**src/rtl/logic_op_pkg.sv**
```systemverilog
// Shared types and constants for the shared bitwise logic unit and its two-port arbiter.
package logic_op_pkg;

  localparam int OPS_CNT_W = 8;

  typedef enum logic [1:0] {
    OR   = 2'b00,
    AND  = 2'b01,
    XOR  = 2'b10,
    NAND = 2'b11
  } op_e;

  typedef enum logic [1:0] {
    IDLE = 2'b00,
    EXEC = 2'b01,
    RESP = 2'b10
  } state_e;

endpackage

```
**src/rtl/logic_op_unit.sv**
```systemverilog
// Combinational bitwise logic unit: OR / AND / XOR / NAND of two WIDTH-bit operands.
module logic_op_unit
  import logic_op_pkg::*;
#(
  parameter int WIDTH = 8
) (
  input  logic [WIDTH-1:0] a,
  input  logic [WIDTH-1:0] b,
  input  op_e              op,
  output logic [WIDTH-1:0] y
);

  // Opcode decode into the selected bitwise function
  always_comb begin
    y = '0;
    case (op)
      OR:      y = a | b;
      AND:     y = a & b;
      XOR:     y = a ^ b;
      NAND:    y = ~(a & b);
      default: y = '0;
    endcase
  end

endmodule

```
**src/rtl/logic_op_arbiter.sv**
```systemverilog
// Round-robin arbiter serialising two requesters onto one logic_op_unit,
// with valid/ready capture on the request side and a held result on the response side.
module logic_op_arbiter
  import logic_op_pkg::*;
#(
  parameter int WIDTH = 8
) (
  input  logic                 clk,
  input  logic                 rst,
  input  logic                 req0_valid,
  output logic                 req0_ready,
  input  logic [WIDTH-1:0]     req0_a,
  input  logic [WIDTH-1:0]     req0_b,
  input  logic [1:0]           req0_op,
  input  logic                 req1_valid,
  output logic                 req1_ready,
  input  logic [WIDTH-1:0]     req1_a,
  input  logic [WIDTH-1:0]     req1_b,
  input  logic [1:0]           req1_op,
  output logic                 res_valid,
  input  logic                 res_ready,
  output logic [WIDTH-1:0]     res_data,
  output logic                 res_id,
  output logic                 busy,
  output logic [OPS_CNT_W-1:0] ops_done
);

  state_e                 state_q;
  logic                   last_grant_q;
  logic [WIDTH-1:0]       a_q;
  logic [WIDTH-1:0]       b_q;
  op_e                    op_q;
  logic                   id_q;
  logic                   res_valid_q;
  logic [WIDTH-1:0]       res_data_q;
  logic                   res_id_q;
  logic                   busy_q;
  logic [OPS_CNT_W-1:0]   ops_done_q;
  logic [OPS_CNT_W-1:0]   ops_done_d;

  logic                   grant_s;
  logic                   accept_s;
  logic [WIDTH-1:0]       a_sel_s;
  logic [WIDTH-1:0]       b_sel_s;
  logic [1:0]             op_sel_s;
  logic [WIDTH-1:0]       y_s;

  // Grant: a lone requester wins; on a tie the one not granted last time wins
  always_comb begin
    grant_s = 1'b0;
    if (req0_valid && req1_valid) begin
      grant_s = ~last_grant_q;
    end else if (req1_valid) begin
      grant_s = 1'b1;
    end else begin
      grant_s = 1'b0;
    end
  end

  // Readies only in IDLE and never during reset; operand mux follows the grant
  always_comb begin
    req0_ready = 1'b0;
    req1_ready = 1'b0;
    if (!rst && (state_q == IDLE)) begin
      req0_ready = req0_valid && !grant_s;
      req1_ready = req1_valid && grant_s;
    end else begin
      req0_ready = 1'b0;
      req1_ready = 1'b0;
    end
    accept_s   = req0_ready || req1_ready;
    a_sel_s    = grant_s ? req1_a  : req0_a;
    b_sel_s    = grant_s ? req1_b  : req0_b;
    op_sel_s   = grant_s ? req1_op : req0_op;
    ops_done_d = ops_done_q + OPS_CNT_W'(1);
  end

  logic_op_unit #(
    .WIDTH(WIDTH)
  ) u_unit (
    .a  (a_q),
    .b  (b_q),
    .op (op_q),
    .y  (y_s)
  );

  // FSM with capture registers, registered result and completion counter
  always_ff @(posedge clk) begin
    if (rst) begin
      state_q      <= IDLE;
      last_grant_q <= 1'b1;
      a_q          <= '0;
      b_q          <= '0;
      op_q         <= OR;
      id_q         <= 1'b0;
      res_valid_q  <= 1'b0;
      res_data_q   <= '0;
      res_id_q     <= 1'b0;
      busy_q       <= 1'b0;
      ops_done_q   <= '0;
    end else begin
      case (state_q)
        IDLE: begin
          if (accept_s) begin
            a_q          <= a_sel_s;
            b_q          <= b_sel_s;
            op_q         <= op_e'(op_sel_s);
            id_q         <= grant_s;
            last_grant_q <= grant_s;
            busy_q       <= 1'b1;
            state_q      <= EXEC;
          end
        end
        EXEC: begin
          res_data_q  <= y_s;
          res_id_q    <= id_q;
          res_valid_q <= 1'b1;
          state_q     <= RESP;
        end
        RESP: begin
          if (res_ready) begin
            res_valid_q <= 1'b0;
            busy_q      <= 1'b0;
            ops_done_q  <= ops_done_d;
            state_q     <= IDLE;
          end
        end
        default: begin
          res_valid_q <= 1'b0;
          busy_q      <= 1'b0;
          state_q     <= IDLE;
        end
      endcase
    end
  end

  assign res_valid = res_valid_q;
  assign res_data  = res_data_q;
  assign res_id    = res_id_q;
  assign busy      = busy_q;
  assign ops_done  = ops_done_q;

endmodule

```
**config.mk**
```make
export PLATFORM = asap7
export DESIGN_NAME = logic_op_arbiter
export DESIGN_NICKNAME = d
export VERILOG_FILES = /design/src/rtl/logic_op_pkg.sv /design/src/rtl/logic_op_unit.sv /design/src/rtl/logic_op_arbiter.sv
export SDC_FILE = /design/constraint.sdc
export NUM_CORES = 1
export LEC_CHECK = 0
export ABC_CLOCK_PERIOD_IN_PS = 300
export BUFFER_PORTS_ARGS = -buffer_cell BUFx3_ASAP7_75t_R
export CELL_PAD_IN_SITES_DETAIL_PLACEMENT = 1
export CELL_PAD_IN_SITES_GLOBAL_PLACEMENT = 1
export CORE_ASPECT_RATIO = 1.25
export CORE_UTILIZATION = 40
export CORNER = TC
export CTS_CLUSTER_DIAMETER = 40
export DETAILED_ROUTE_END_ITERATION = 12
export GPL_ROUTABILITY_DRIVEN = 0
export PLACE_DENSITY_LB_ADDON = 0.1
export RECOVER_POWER = 100
export SYNTH_ARGS = -nofsm -noshare
export SYNTH_HDL_FRONTEND = slang
export SYNTH_HIERARCHICAL = 1
export SYNTH_MINIMUM_KEEP_SIZE = 0
export SYNTH_SLANG_ARGS = --single-unit
```
**constraint.sdc**
```tcl
# times in ps, capacitances in fF
create_clock -name clk -period 300 [get_ports clk]
set_clock_uncertainty 10 [all_clocks]
set_input_delay 60 -clock clk [delete_from_list [all_inputs] [get_ports clk]]
set_output_delay 60 -clock clk [all_outputs]
set_load 2 [all_outputs]
```
Word-level counts from Yosys, hierarchy flattened:

Cells that the tools add are included.

* equality and inequality tests: 7
* reductions and logical operators: 14
* $add $sub $neg: 1
* muxes and demuxes: 15
* bitwise operators: 7

Operators with widths (count)
* one-hot mux 8 bit (4 select lines): 1
* 2-to-1 mux 8 bit: 2
* adder 8 x 1 -> 8 bit (second input constant): 1
* bitwise AND 8 bit: 1
* NOT 8 bit: 1
* OR 8 bit: 1
* AND reduction 2 bit: 4
* bitwise XOR 8 bit: 1
* equality test 2 bit (second input constant): 3
* 2-to-1 mux 1 bit: 6
* 2-to-1 mux 2 bit: 3
* one-hot mux 1 bit (3 select lines): 2
* one-hot mux 2 bit (3 select lines): 1
* equality test 2 x 1 -> 1 bit (second input constant): 2
* logical AND 1 bit: 4
* zero test 2 bit: 2
* inequality test 2 bit (second input constant): 2
* NOT 1 bit: 3
* AND reduction 3 bit: 1
* zero test 1 bit: 2
* logical OR 1 bit: 1

* input bits: 41
* flip-flop bits (word level): 41
* output and inout port bits: 21

Longest topological paths before layout:

Gate-level depths: netlist (run 1).

* word-level depth: 8
* gate-level depth with buffers: 6
* depth with buffers taken out: 5

Hierarchy:

The synthesis (run 1) kept the hierarchy.

By module, submodules not included
* logic_op_arbiter: instances 1, area an instance 28.475 um^2, cells each 236, seq. area each 11.956 um^2
* logic_op_unit: instances 1, area an instance 3.907 um^2, cells each 45, seq. area each 0.000 um^2

Worst setup path after synthesis (run 1):

OpenSTA, ideal clock, no wires.

* path kind: input port to output port
* start: input port req0_valid
* end: output port req1_ready
* arrival time: 175.7 ps
* buffers on the path: 1
* slack: 54.3 ps
* stages: 4
* path through: INVx1 -> OA21x2 -> BUFx2 -> AND4x1

* word-level cells in the longest chain between the ends: 4

RTL lines
* from (decl): RTL line logic_op_arbiter.sv:10 `input logic req0_valid,`
* logical AND 1 bit: RTL line logic_op_arbiter.sv:51 `if (req0_valid && req1_valid) begin`
* 2-to-1 mux 1 bit: RTL line logic_op_arbiter.sv:51
* logical AND 1 bit: RTL line logic_op_arbiter.sv:66 `req1_ready = req1_valid && grant_s;`
* 2-to-1 mux 1 bit: RTL line logic_op_arbiter.sv:64 `if (!rst && (state_q == IDLE)) begin`
* to (decl): RTL line logic_op_arbiter.sv:16 `output logic req1_ready,`

Every way passes these cells.

Worst setup path in the final report (run 1):

* start: register last_grant_q
* end: output port req0_ready

* word-level cells in the longest chain between the ends: 5

RTL lines
* from (decl): RTL line logic_op_arbiter.sv:29 `logic last_grant_q;`
* from (signal assigned): RTL line logic_op_arbiter.sv:109 `last_grant_q <= grant_s;`
* NOT 1 bit: RTL line logic_op_arbiter.sv:52 `grant_s = ~last_grant_q;`
* 2-to-1 mux 1 bit: RTL line logic_op_arbiter.sv:51
* zero test 1 bit: RTL line logic_op_arbiter.sv:65 `req0_ready = req0_valid && !grant_s;`
* logical AND 1 bit: RTL line logic_op_arbiter.sv:65
* 2-to-1 mux 1 bit: RTL line logic_op_arbiter.sv:64
* to (decl): RTL line logic_op_arbiter.sv:11 `output logic req0_ready,`

Every way passes these cells.

==> results of run 1 <==
## layout make-up
| cell class | count | area [µm²] | share of cell area [%] |
|---|---|---|---|
| Sequential cell | 41 | 11.96 | 30.39 |
| Clock buffer | 6 | 0.5686 | 1.446 |
| Multi-Input combinational cell | 171 | 16.71 | 42.48 |
| Tap cell | 72 | 2.100 | 5.337 |
| Timing Repair Buffer | 68 | 5.701 | 14.49 |
| Inverter | 52 | 2.304 | 5.856 |
## how the worst max path moves through the flow
stage	slack, ps	start	endpoint	depth (start not counted)
after floorplan	54	req0_valid	req1_ready	4
after global placement	46	state_q[1]$_SDFFE_PP0P_	a_q[6]$_SDFFE_PP0P_	5
after detailed placement	43	state_q[0]$_SDFFE_PP0P_	ops_done[7]$_SDFFE_PP0P_	4
after global routing	2	last_grant_q$_SDFFE_PP1P_	req0_ready	3
final	11	last_grant_q$_SDFFE_PP1P_	req0_ready	3
after CTS	9	last_grant_q$_SDFFE_PP1P_	req0_ready	3
## layer usage
| layer | vias to the layer above | track usage (%) | routed length [µm] |
|---|---|---|---|
| M6 | 0 | 0 | 0 |
| M3 | 81 | 13.83 | 307 |
| M5 | 0 | 2.649 | 30 |
| M2 | 1275 | 13.21 | 249 |
| M4 | 29 | 2.726 | 42 |
| M1 | 1047 | - | - |
| M7 | - | 0 | 0 |
## kinds of logic after synthesis
logic type | synth area share, %
xor+xnor | 1.036
simple gates | 25.71
flops | 36.92
buf+inv | 11.48
compound gates | 24.85
## metrics by stage
step,hold WS (ps),std cells
final,4.921,410
after global routing,0.3735,410
after CTS,2.665,410
after detailed placement,42.78,404
after global placement,42.94,404
after floorplan,40.67,281
## flip-flops by register name, summed over array words and instances (netlist names)
register      flops
res_valid         1
b_q               8
busy              1
res_data          8
res_id            1
id_q              1
op_q              2
ops_done          8
last_grant_q      1
state_q           2
a_q               8
## power groups by stage
stage / clock network, mW / logic [mW] / registers, mW
floorplan: 0 / 0.0864 / 0.195
global placement: 0 / 0.111 / 0.197
detailed placement: 0 / 0.111 / 0.197
CTS: 0.0824 / 0.112 / 0.190
global route: 0.0861 / 0.115 / 0.191
finish: 0.0803 / 0.108 / 0.190
## worst reg2reg max path, stage by stage, from the launching register on
cell and delay, ps:
DFFHQNx1 87, NAND2x1 25, OR3x1 36, BUFx6f 33, AO21x1 45, OA211x2 31
## placed cells by master (no fill, tap or decap), drive strengths merged
cell type / count
AOI21: 3
DFFHQN: 41
OAI21: 5
AO21: 28
OAI22: 1
NOR2: 2
OR4: 2
OA21: 2
OR2: 4
BUF: 74
AND4: 2
OR5: 3
AND2: 27
AND5: 1
NAND2: 24
OA211: 37
XNOR2: 2
OR3: 15
INV: 52
AND3: 13
==> metrics.txt, run 1 <==
post-synth top area share=36.92%; run status=finished clean; gr ovfl total=0; slowest library cell on the worst path=DFFHQNx1; RR Endpoint=a_q[6]$_SDFFE_PP0P_; sequential share of power=about half; area overhead of the layout relative to synthesis=21.48%; R2R Setup Slk=around 31 ps; hold violation count in the final report=0; RR Startpoint=state_q[1]$_SDFFE_PP0P_; Final Instance Area=39.34 µm²; reg2reg path depth=5; max cap viols=0; port bufs=between 60 and 70; routed wire length=between 600 and 700 µm; number of buffers created by CTS=5; Hold Startpoint=rst; post-route clock period utilization=between 90 and 100%; Sw Pwr=between 0.1 and 0.15 mW; top-count cell post-synth=INVx1; fill count=approximately 580; crit path cell chain=OAI21x1, AND5x1, BUFx3; Root Buffer=BUFx2; critical path class=flop to primary output; Post-CTS Hold Buffers=0; Clk Latency, worst-skew pair=~53 ps; ys flop type=DFFHQNx1; CTS clk-pin slew, worst paths=36 ps; Core Area=77.68 µm²; Max IR drop VDD=roughly 2500 µV; f_max=around 3500 MHz; Mapped Cells=roughly 280; Synth area leader=DFFHQNx1; Total GRT Usage=under 10%; Hold Path Class=primary input to flop; Cell Rows=36; hpwl dp=~500 µm; DR iter-0 viols=41; clock network power share=a little over a fifth; vias in the first global route=approximately 2.5k; Via density=approximately 6; Rel. slew slack=roughly three quarters; final setup fails=0; largest net degree at the start of global routing=39; PD cells=9622 nW/µm²; Post-Syn Nets=322; via count=between 2k and 2.5k; worst path arrival time=around 220 ps; Leak=35.22 nW; die area=~120 µm²; combinational power share=~29%; # IOs=62; initial core utilization=a little over two fifths; TNS Setup=0 ps; Max Slew Vio Count=0; RSZ-0062 raised after global routing=no; postcts setup bufs=0; slowest stage delay, CP=around 74 ps; switching share of power=between 20% and 30%; Period minus WS final=288.6 ps; clk buf depth=2; Hold EP=ops_done[6]$_SDFFE_PP0P_; fin worst setup slack=roughly 11 ps; CP top delay family=flip-flops; Seq cells post-synth=slightly above 40; hold path depth=2; Layout Nets=380; Place WS=43.45 ps; distinct cell type count of the synthesized netlist=27; DRC Markers=0; post-layout util=about half; Req. time, crit path=230 ps; antenna-violating nets left=0; yosys warns=33; drt pass-1 iters=2; Int Pwr=around 0.27 mW; Die H=12.06 µm; Post-Place Cell Area=just under 40 µm²; top post-synthesis cells by count=INVx1, DFFHQNx1, OA211x2; register area share after synthesis=a little under two fifths; Die X=around 10 µm; top post-synthesis cells by area=DFFHQNx1, OA211x2, AO21x1; TritonCTS clock tree=done; cell area after synthesis=between 30 and 40 µm²; routed wire length per instance=~1.5 µm; first-pass GRT wire length=1065 µm; top fanout value on the critical path=5; CTS H-Tree Depth=2; Tightest Pin Transition=around 80 ps; Synth Area per Inst=between 0.1 and 0.15 µm²; post_cts resized=0; post-synthesis async set-or-reset flop share=0%; CP endpoint kind=primary output; CP Launch Type=flop; CTS Sinks=41; CP Buf/Inv Count=1; # diodes=0; Total Power=about 0.38 mW; share of cells above drive strength 1=43.49%
No activity file was read; power rests on OpenSTA's default activity.
==> inputs of run 2 (changes only) <==
==> constraint.sdc (replaced) <==
# times in ps, capacitances in fF
create_clock -name clk -period 300 [get_ports clk]
set_clock_uncertainty 10 [all_clocks]
set_input_delay 30 -clock clk [delete_from_list [all_inputs] [get_ports clk]]
set_output_delay 30 -clock clk [all_outputs]
set_load 2 [all_outputs]
==> run 2 against run 1 <==
Critical path depth is the same. Sequential share of layout area decreased by 0.19 points. Final cell count rose by 1.2%. Fmax grew 1.1%. Combinational power hardly changed. Total power increased by 0.38%. Worst setup slack improved by 3.0 ps. Global-route usage increased by 0.34 points. Non-clock buffer count increased by 3. Final area rose by 0.63%. Critical endpoint is now req1_ready. Largest power group unchanged.
==> metrics.txt, run 2 (synthesis results as in run 1) <==
CTS clk-pin slew, worst paths=roughly 38 ps; commonest non-fill, non-tap cells in the layout=INVx1, BUFx3, DFFHQNx1; postcts setup bufs=0; CP Launch Point=last_grant_q$_SDFFE_PP1P_; Post-Place Cell Area=roughly 39 µm²; Seq. cell area=between 10 and 15 µm²; post_cts resized=0; TritonCTS clock tree=done; vias in the first global route=around 2.5k; reg2reg path depth=5; area overhead of the layout relative to synthesis=22.24%; TNS Setup=0 ps; CP top delay family=flip-flops; RSZ-0062 raised after global routing=no; # IOs=62; first-pass GRT wire length=about 1100 µm; largest net degree at the start of global routing=39; CP Launch Type=flop; Hold Path Class=primary input to flop; Clk Latency, worst-skew pair=~56 ps; Rel. slew slack=between 70% and 80%; Final Instance Area=39.58 µm²; final setup fails=0; critical path class=flop to primary output; Critical Path End=req1_ready; Layout Nets=roughly 380; routed wire length=approximately 660 µm; Max IR drop VDD=roughly 2100 µV; die area=about 120 µm²; DRC Markers=0; Die X=approximately 10 µm; clk buf depth=2; Hold Slack=roughly 6.7 ps; fill count=605; max cap viols=0; Period minus WS final=285.5 ps; Leak=35.30 nW; top fanout value on the critical path=18; Via density=between 5 and 6; Sw Pwr=between 0.1 and 0.15 mW; area of the multi-input gates=between 15 and 20 µm²; crit path cell chain=OA21x2, AND4x1, BUFx3; Req. time, crit path=around 260 ps; Cell Rows=36; clock network power share=about a fifth; via count=between 2k and 2.5k; Total GRT Usage=under 10%; Max Slew Vio Count=0; combinational power share=approximately 29%; Tightest Pin Transition=approximately 82 ps; PD cells=around 9600 nW/µm²; post-layout util=between 50% and 60%; Die H=between 10 and 15 µm; DR iter-0 viols=between 80 and 90; port bufs=roughly 60; sequential share of power=50.0%; f_max=between 3000 and 4000 MHz; Core Area=77.68 µm²; initial core utilization=a little over two fifths; share of cells above drive strength 1=between 40% and 50%; # diodes=0; hold violation count in the final report=0; fin worst setup slack=around 14 ps; worst path arrival time=246 ps; CTS H-Tree Depth=2; number of buffers created by CTS=5; post-route clock period utilization=a little over nine tenths; drt pass-1 iters=3; RR Startpoint=state_q[1]$_SDFFE_PP0P_; slowest stage delay, CP=approximately 75 ps; run status=finished clean; slowest library cell on the worst path=DFFHQNx1; antenna-violating nets left=0; gr ovfl total=0; R2R Setup Slk=between 30 and 40 ps; commonest non-fill, non-tap cell in the layout=INVx1; placed cell count=around 400; CP endpoint kind=primary output; switching share of power=between 20 and 30%; hpwl dp=roughly 500 µm; Root Buffer=BUFx2; Place WS=approximately 45 ps; routed wire length per instance=around 1.6 µm; CP Buf/Inv Count=1; fin cells=between 400 and 500; Int Pwr=0.2684 mW; Total Power=around 0.38 mW; RR Endpoint=a_q[6]$_SDFFE_PP0P_; CTS Sinks=41; critical path depth=3
## run 2: cell type report
cell class / instances / share of cell area, %
multi-input combinational: 171 / 42.17
sequential: 41 / 30.20
tap: 72 / 5.304
inverter: 52 / 5.820
clock inverter: 1 / 0.1842
timing repair buffer: 71 / 14.92
clock buffer: 7 / 1.400
## run 2: worst reg2reg max path: stages, from the launching register on
cell and delay, ps:
DFFHQNx1 89, NAND2x1 24, OR3x1 36, BUFx6f 34, AO21x1 39, OA211x2 31
## run 2: power by group through the flow
stage          Sequential (mW)  Clock (mW)  Combinational, mW
4_1_cts                  0.190      0.0826              0.112
6_report                 0.190      0.0809              0.109
2_1_floorplan            0.195           0             0.0864
5_1_grt                  0.191      0.0873              0.116
3_3_place_gp             0.198           0              0.110
3_5_place_dp             0.197           0              0.111
## run 2: worst min path at each step
| stage | cells after the start | slack (ps) | to | start |
|---|---|---|---|---|
| final | 3 | 7 | a_q[0]$_SDFFE_PP0P_ | req1_a[0] |
| after global placement | 2 | 39 | ops_done[6]$_SDFFE_PP0P_ | rst |
| after detailed placement | 2 | 39 | ops_done[6]$_SDFFE_PP0P_ | rst |
| after CTS | 4 | 0.9 | id_q$_SDFFE_PP0P_ | req1_valid |
| after floorplan | 2 | 33 | state_q[1]$_SDFFE_PP0P_ | res_ready |
| after global routing | 3 | 1 | a_q[7]$_SDFFE_PP0P_ | req1_a[7] |
## run 2: routing by layer
metal / global-route usage (%) / wire length, µm / part of all wire (%) / vias to the layer above
M3: 14.53 / 329 / 50 / 91
M1: - / - / - / 1055
M2: 13.32 / 251 / 38 / 1291
M5: 2.989 / 31 / 4.7 / 2
M7: 0 / 0 / 0 / -
M6: 0 / 0 / 0 / 0
M4: 3.305 / 49 / 7.4 / 28
## run 2: what timing repair did
item	CTS	global route
hold endpoints to repair	4	1
hold buffers	4	1
setup endpoints to repair	0	0
==> inputs of run 3 (changes only) <==
--- a/config.mk
+++ b/config.mk
@@ -10,7 +10,7 @@
 export CELL_PAD_IN_SITES_DETAIL_PLACEMENT = 1
 export CELL_PAD_IN_SITES_GLOBAL_PLACEMENT = 1
 export CORE_ASPECT_RATIO = 1.25
-export CORE_UTILIZATION = 40
+export CORE_UTILIZATION = 41
 export CORNER = TC
 export CTS_CLUSTER_DIAMETER = 40
 export DETAILED_ROUTE_END_ITERATION = 12
@@ -22,3 +22,4 @@
 export SYNTH_HIERARCHICAL = 1
 export SYNTH_MINIMUM_KEEP_SIZE = 0
 export SYNTH_SLANG_ARGS = --single-unit
+export TNS_END_PERCENT = 5
==> run 3 against run 2 <==
Critical path depth unchanged. Final area unchanged. Global-route usage up 0.15 points. Routed wire length down 3.5%. Sequential power about the same. Sequential cell count unchanged. Final cell count down 0.24%. Die area down 2.0%. Total power down 1.0%. Register-to-register slack worse by 4 ps. Clock-buffer cell count unchanged. Via count up 0.12%. Largest cell class unchanged.
==> metrics.txt, run 3 (synthesis results as in run 1) <==
Clk Latency, worst-skew pair=approximately 55 ps; initial core utilization=42.26%; Tightest Pin Transition=about 80 ps; GRT M4 Usage=roughly 3.7%; Hold Slack=6.801 ps; M2 usage=between 10 and 15%; Total GRT Usage=7.148%; fill count=600; Via density=between 5 and 6; Req. time, crit path=~260 ps; share of cells above drive strength 1=43.86%; Die X=9.948 µm; Seq. cell area=approximately 12 µm²; number of buffers created by CTS=5; post_cts resized=0; slowest stage delay, CP=between 70 and 80 ps; # diodes=0; crit path cell chain=OA21x2, AND4x1, BUFx3; via count=approximately 2.5k; worst path arrival time=~250 ps; Max Slew Vio Count=0; commonest non-fill, non-tap cells in the layout=INVx1, BUFx3, DFFHQNx1; CP Launch Type=flop; postcts setup bufs=0; gr ovfl total=0; antenna-violating nets left=0; area of the multi-input gates=between 15 and 20 µm²; max cap viols=0; TNS Setup=0 ps; Die H=11.94 µm; final setup fails=0; CTS Sinks=41; PD cells=approximately 9500 nW/µm²; post-route clock period utilization=95.17%; Period minus WS final=around 290 ps; M3 Use GR=roughly 14%; Core Area=between 70 and 80 µm²; Layout Nets=approximately 380; Cell Rows=36; DR iter-0 viols=64; Hold Path Class=primary input to flop; top fanout value on the critical path=18; port bufs=61; Leak=about 35 nW; hold violation count in the final report=0; DRC Markers=0; CTS H-Tree Depth=2; hpwl dp=between 400 and 500 µm; f_max=roughly 3500 MHz; Root Buffer=BUFx2; commonest non-fill, non-tap cell in the layout=INVx1; clk buf depth=2; area overhead of the layout relative to synthesis=22.24%; gr busiest metal=M2; CTS clk-pin slew, worst paths=37 ps; critical path class=flop to primary output; TritonCTS clock tree=done; routed wire length per instance=roughly 1.5 µm; die area=approximately 120 µm²; largest net degree at the start of global routing=39; Rel. slew slack=74.88%; drt pass-1 iters=3; CP endpoint kind=primary output; vias in the first global route=between 2k and 3k; Max IR drop VDD=2047 µV; Total Power=about 0.38 mW; slowest library cell on the worst path=DFFHQNx1; RSZ-0062 raised after global routing=no; Post-CTS Hold Buffers=4; # IOs=62; first-pass GRT wire length=roughly 1100 µm; run status=finished clean; routed wire length=roughly 640 µm
run 3: cell count changes in the layout (fill, tap and decap cells not counted):
cell / delta
BUFx2: -1
BUFx6f: +1
INVx3: -1
run 3: through the flow:
step                      area [µm²]  util, %  setup WS (ps)  std cells
after floorplan                32.38        -          55.04        281
after detailed placement       38.97    50.86          39.09        402
after global placement         38.97    50.86          43.18        402
final                          39.58    51.66          14.48        414
after global routing           39.58    51.66         0.8844        414
after CTS                      39.82    51.96          12.72        413
run 3: final cells by class:
cell class / instances / share of cell area [%]
Inverter: 52 / 5.820
Tap cell: 72 / 5.304
Multi-Input combinational cell: 171 / 42.17
Timing Repair Buffer: 71 / 15.10
Clock buffer: 7 / 1.400
Sequential cell: 41 / 30.20
run 3: worst paths after layout:
kind / cells after the start / end / slack [ps] / from
max: 3 / req1_ready / 14 / last_grant_q$_SDFFE_PP1P_
max reg2reg: 5 / a_q[5]$_SDFFE_PP0P_ / 30 / state_q[1]$_SDFFE_PP0P_
min reg2reg: 1 / busy$_SDFFE_PP0P_ / 41 / busy$_SDFFE_PP0P_
min: 3 / last_grant_q$_SDFFE_PP1P_ / 7 / rst
run 3: routing by layer:
| metal | routed length, µm | up-vias |
|---|---|---|
| M7 | 0 | - |
| M6 | 0 | 0 |
| M5 | 37 | 0 |
| M4 | 44 | 37 |
| M3 | 286 | 85 |
| M2 | 269 | 1294 |
| M1 | - | 1054 |
run 3: worst max-delay path: cells and delay by family (launching register included):
family | cells | cell delay, ps
buffers and inverters | 1 | 20
AND/OR/NAND/NOR | 1 | 38
flip-flops | 1 | 76
AO/OA/AOI/OAI | 1 | 56
run 3: power breakdown:
part / switching (mW) / internal, mW / total (mW)
sequential: 0.00961 / 0.180 / 0.190
combinational: 0.0479 / 0.0611 / 0.109
clock: 0.0508 / 0.0263 / 0.0771
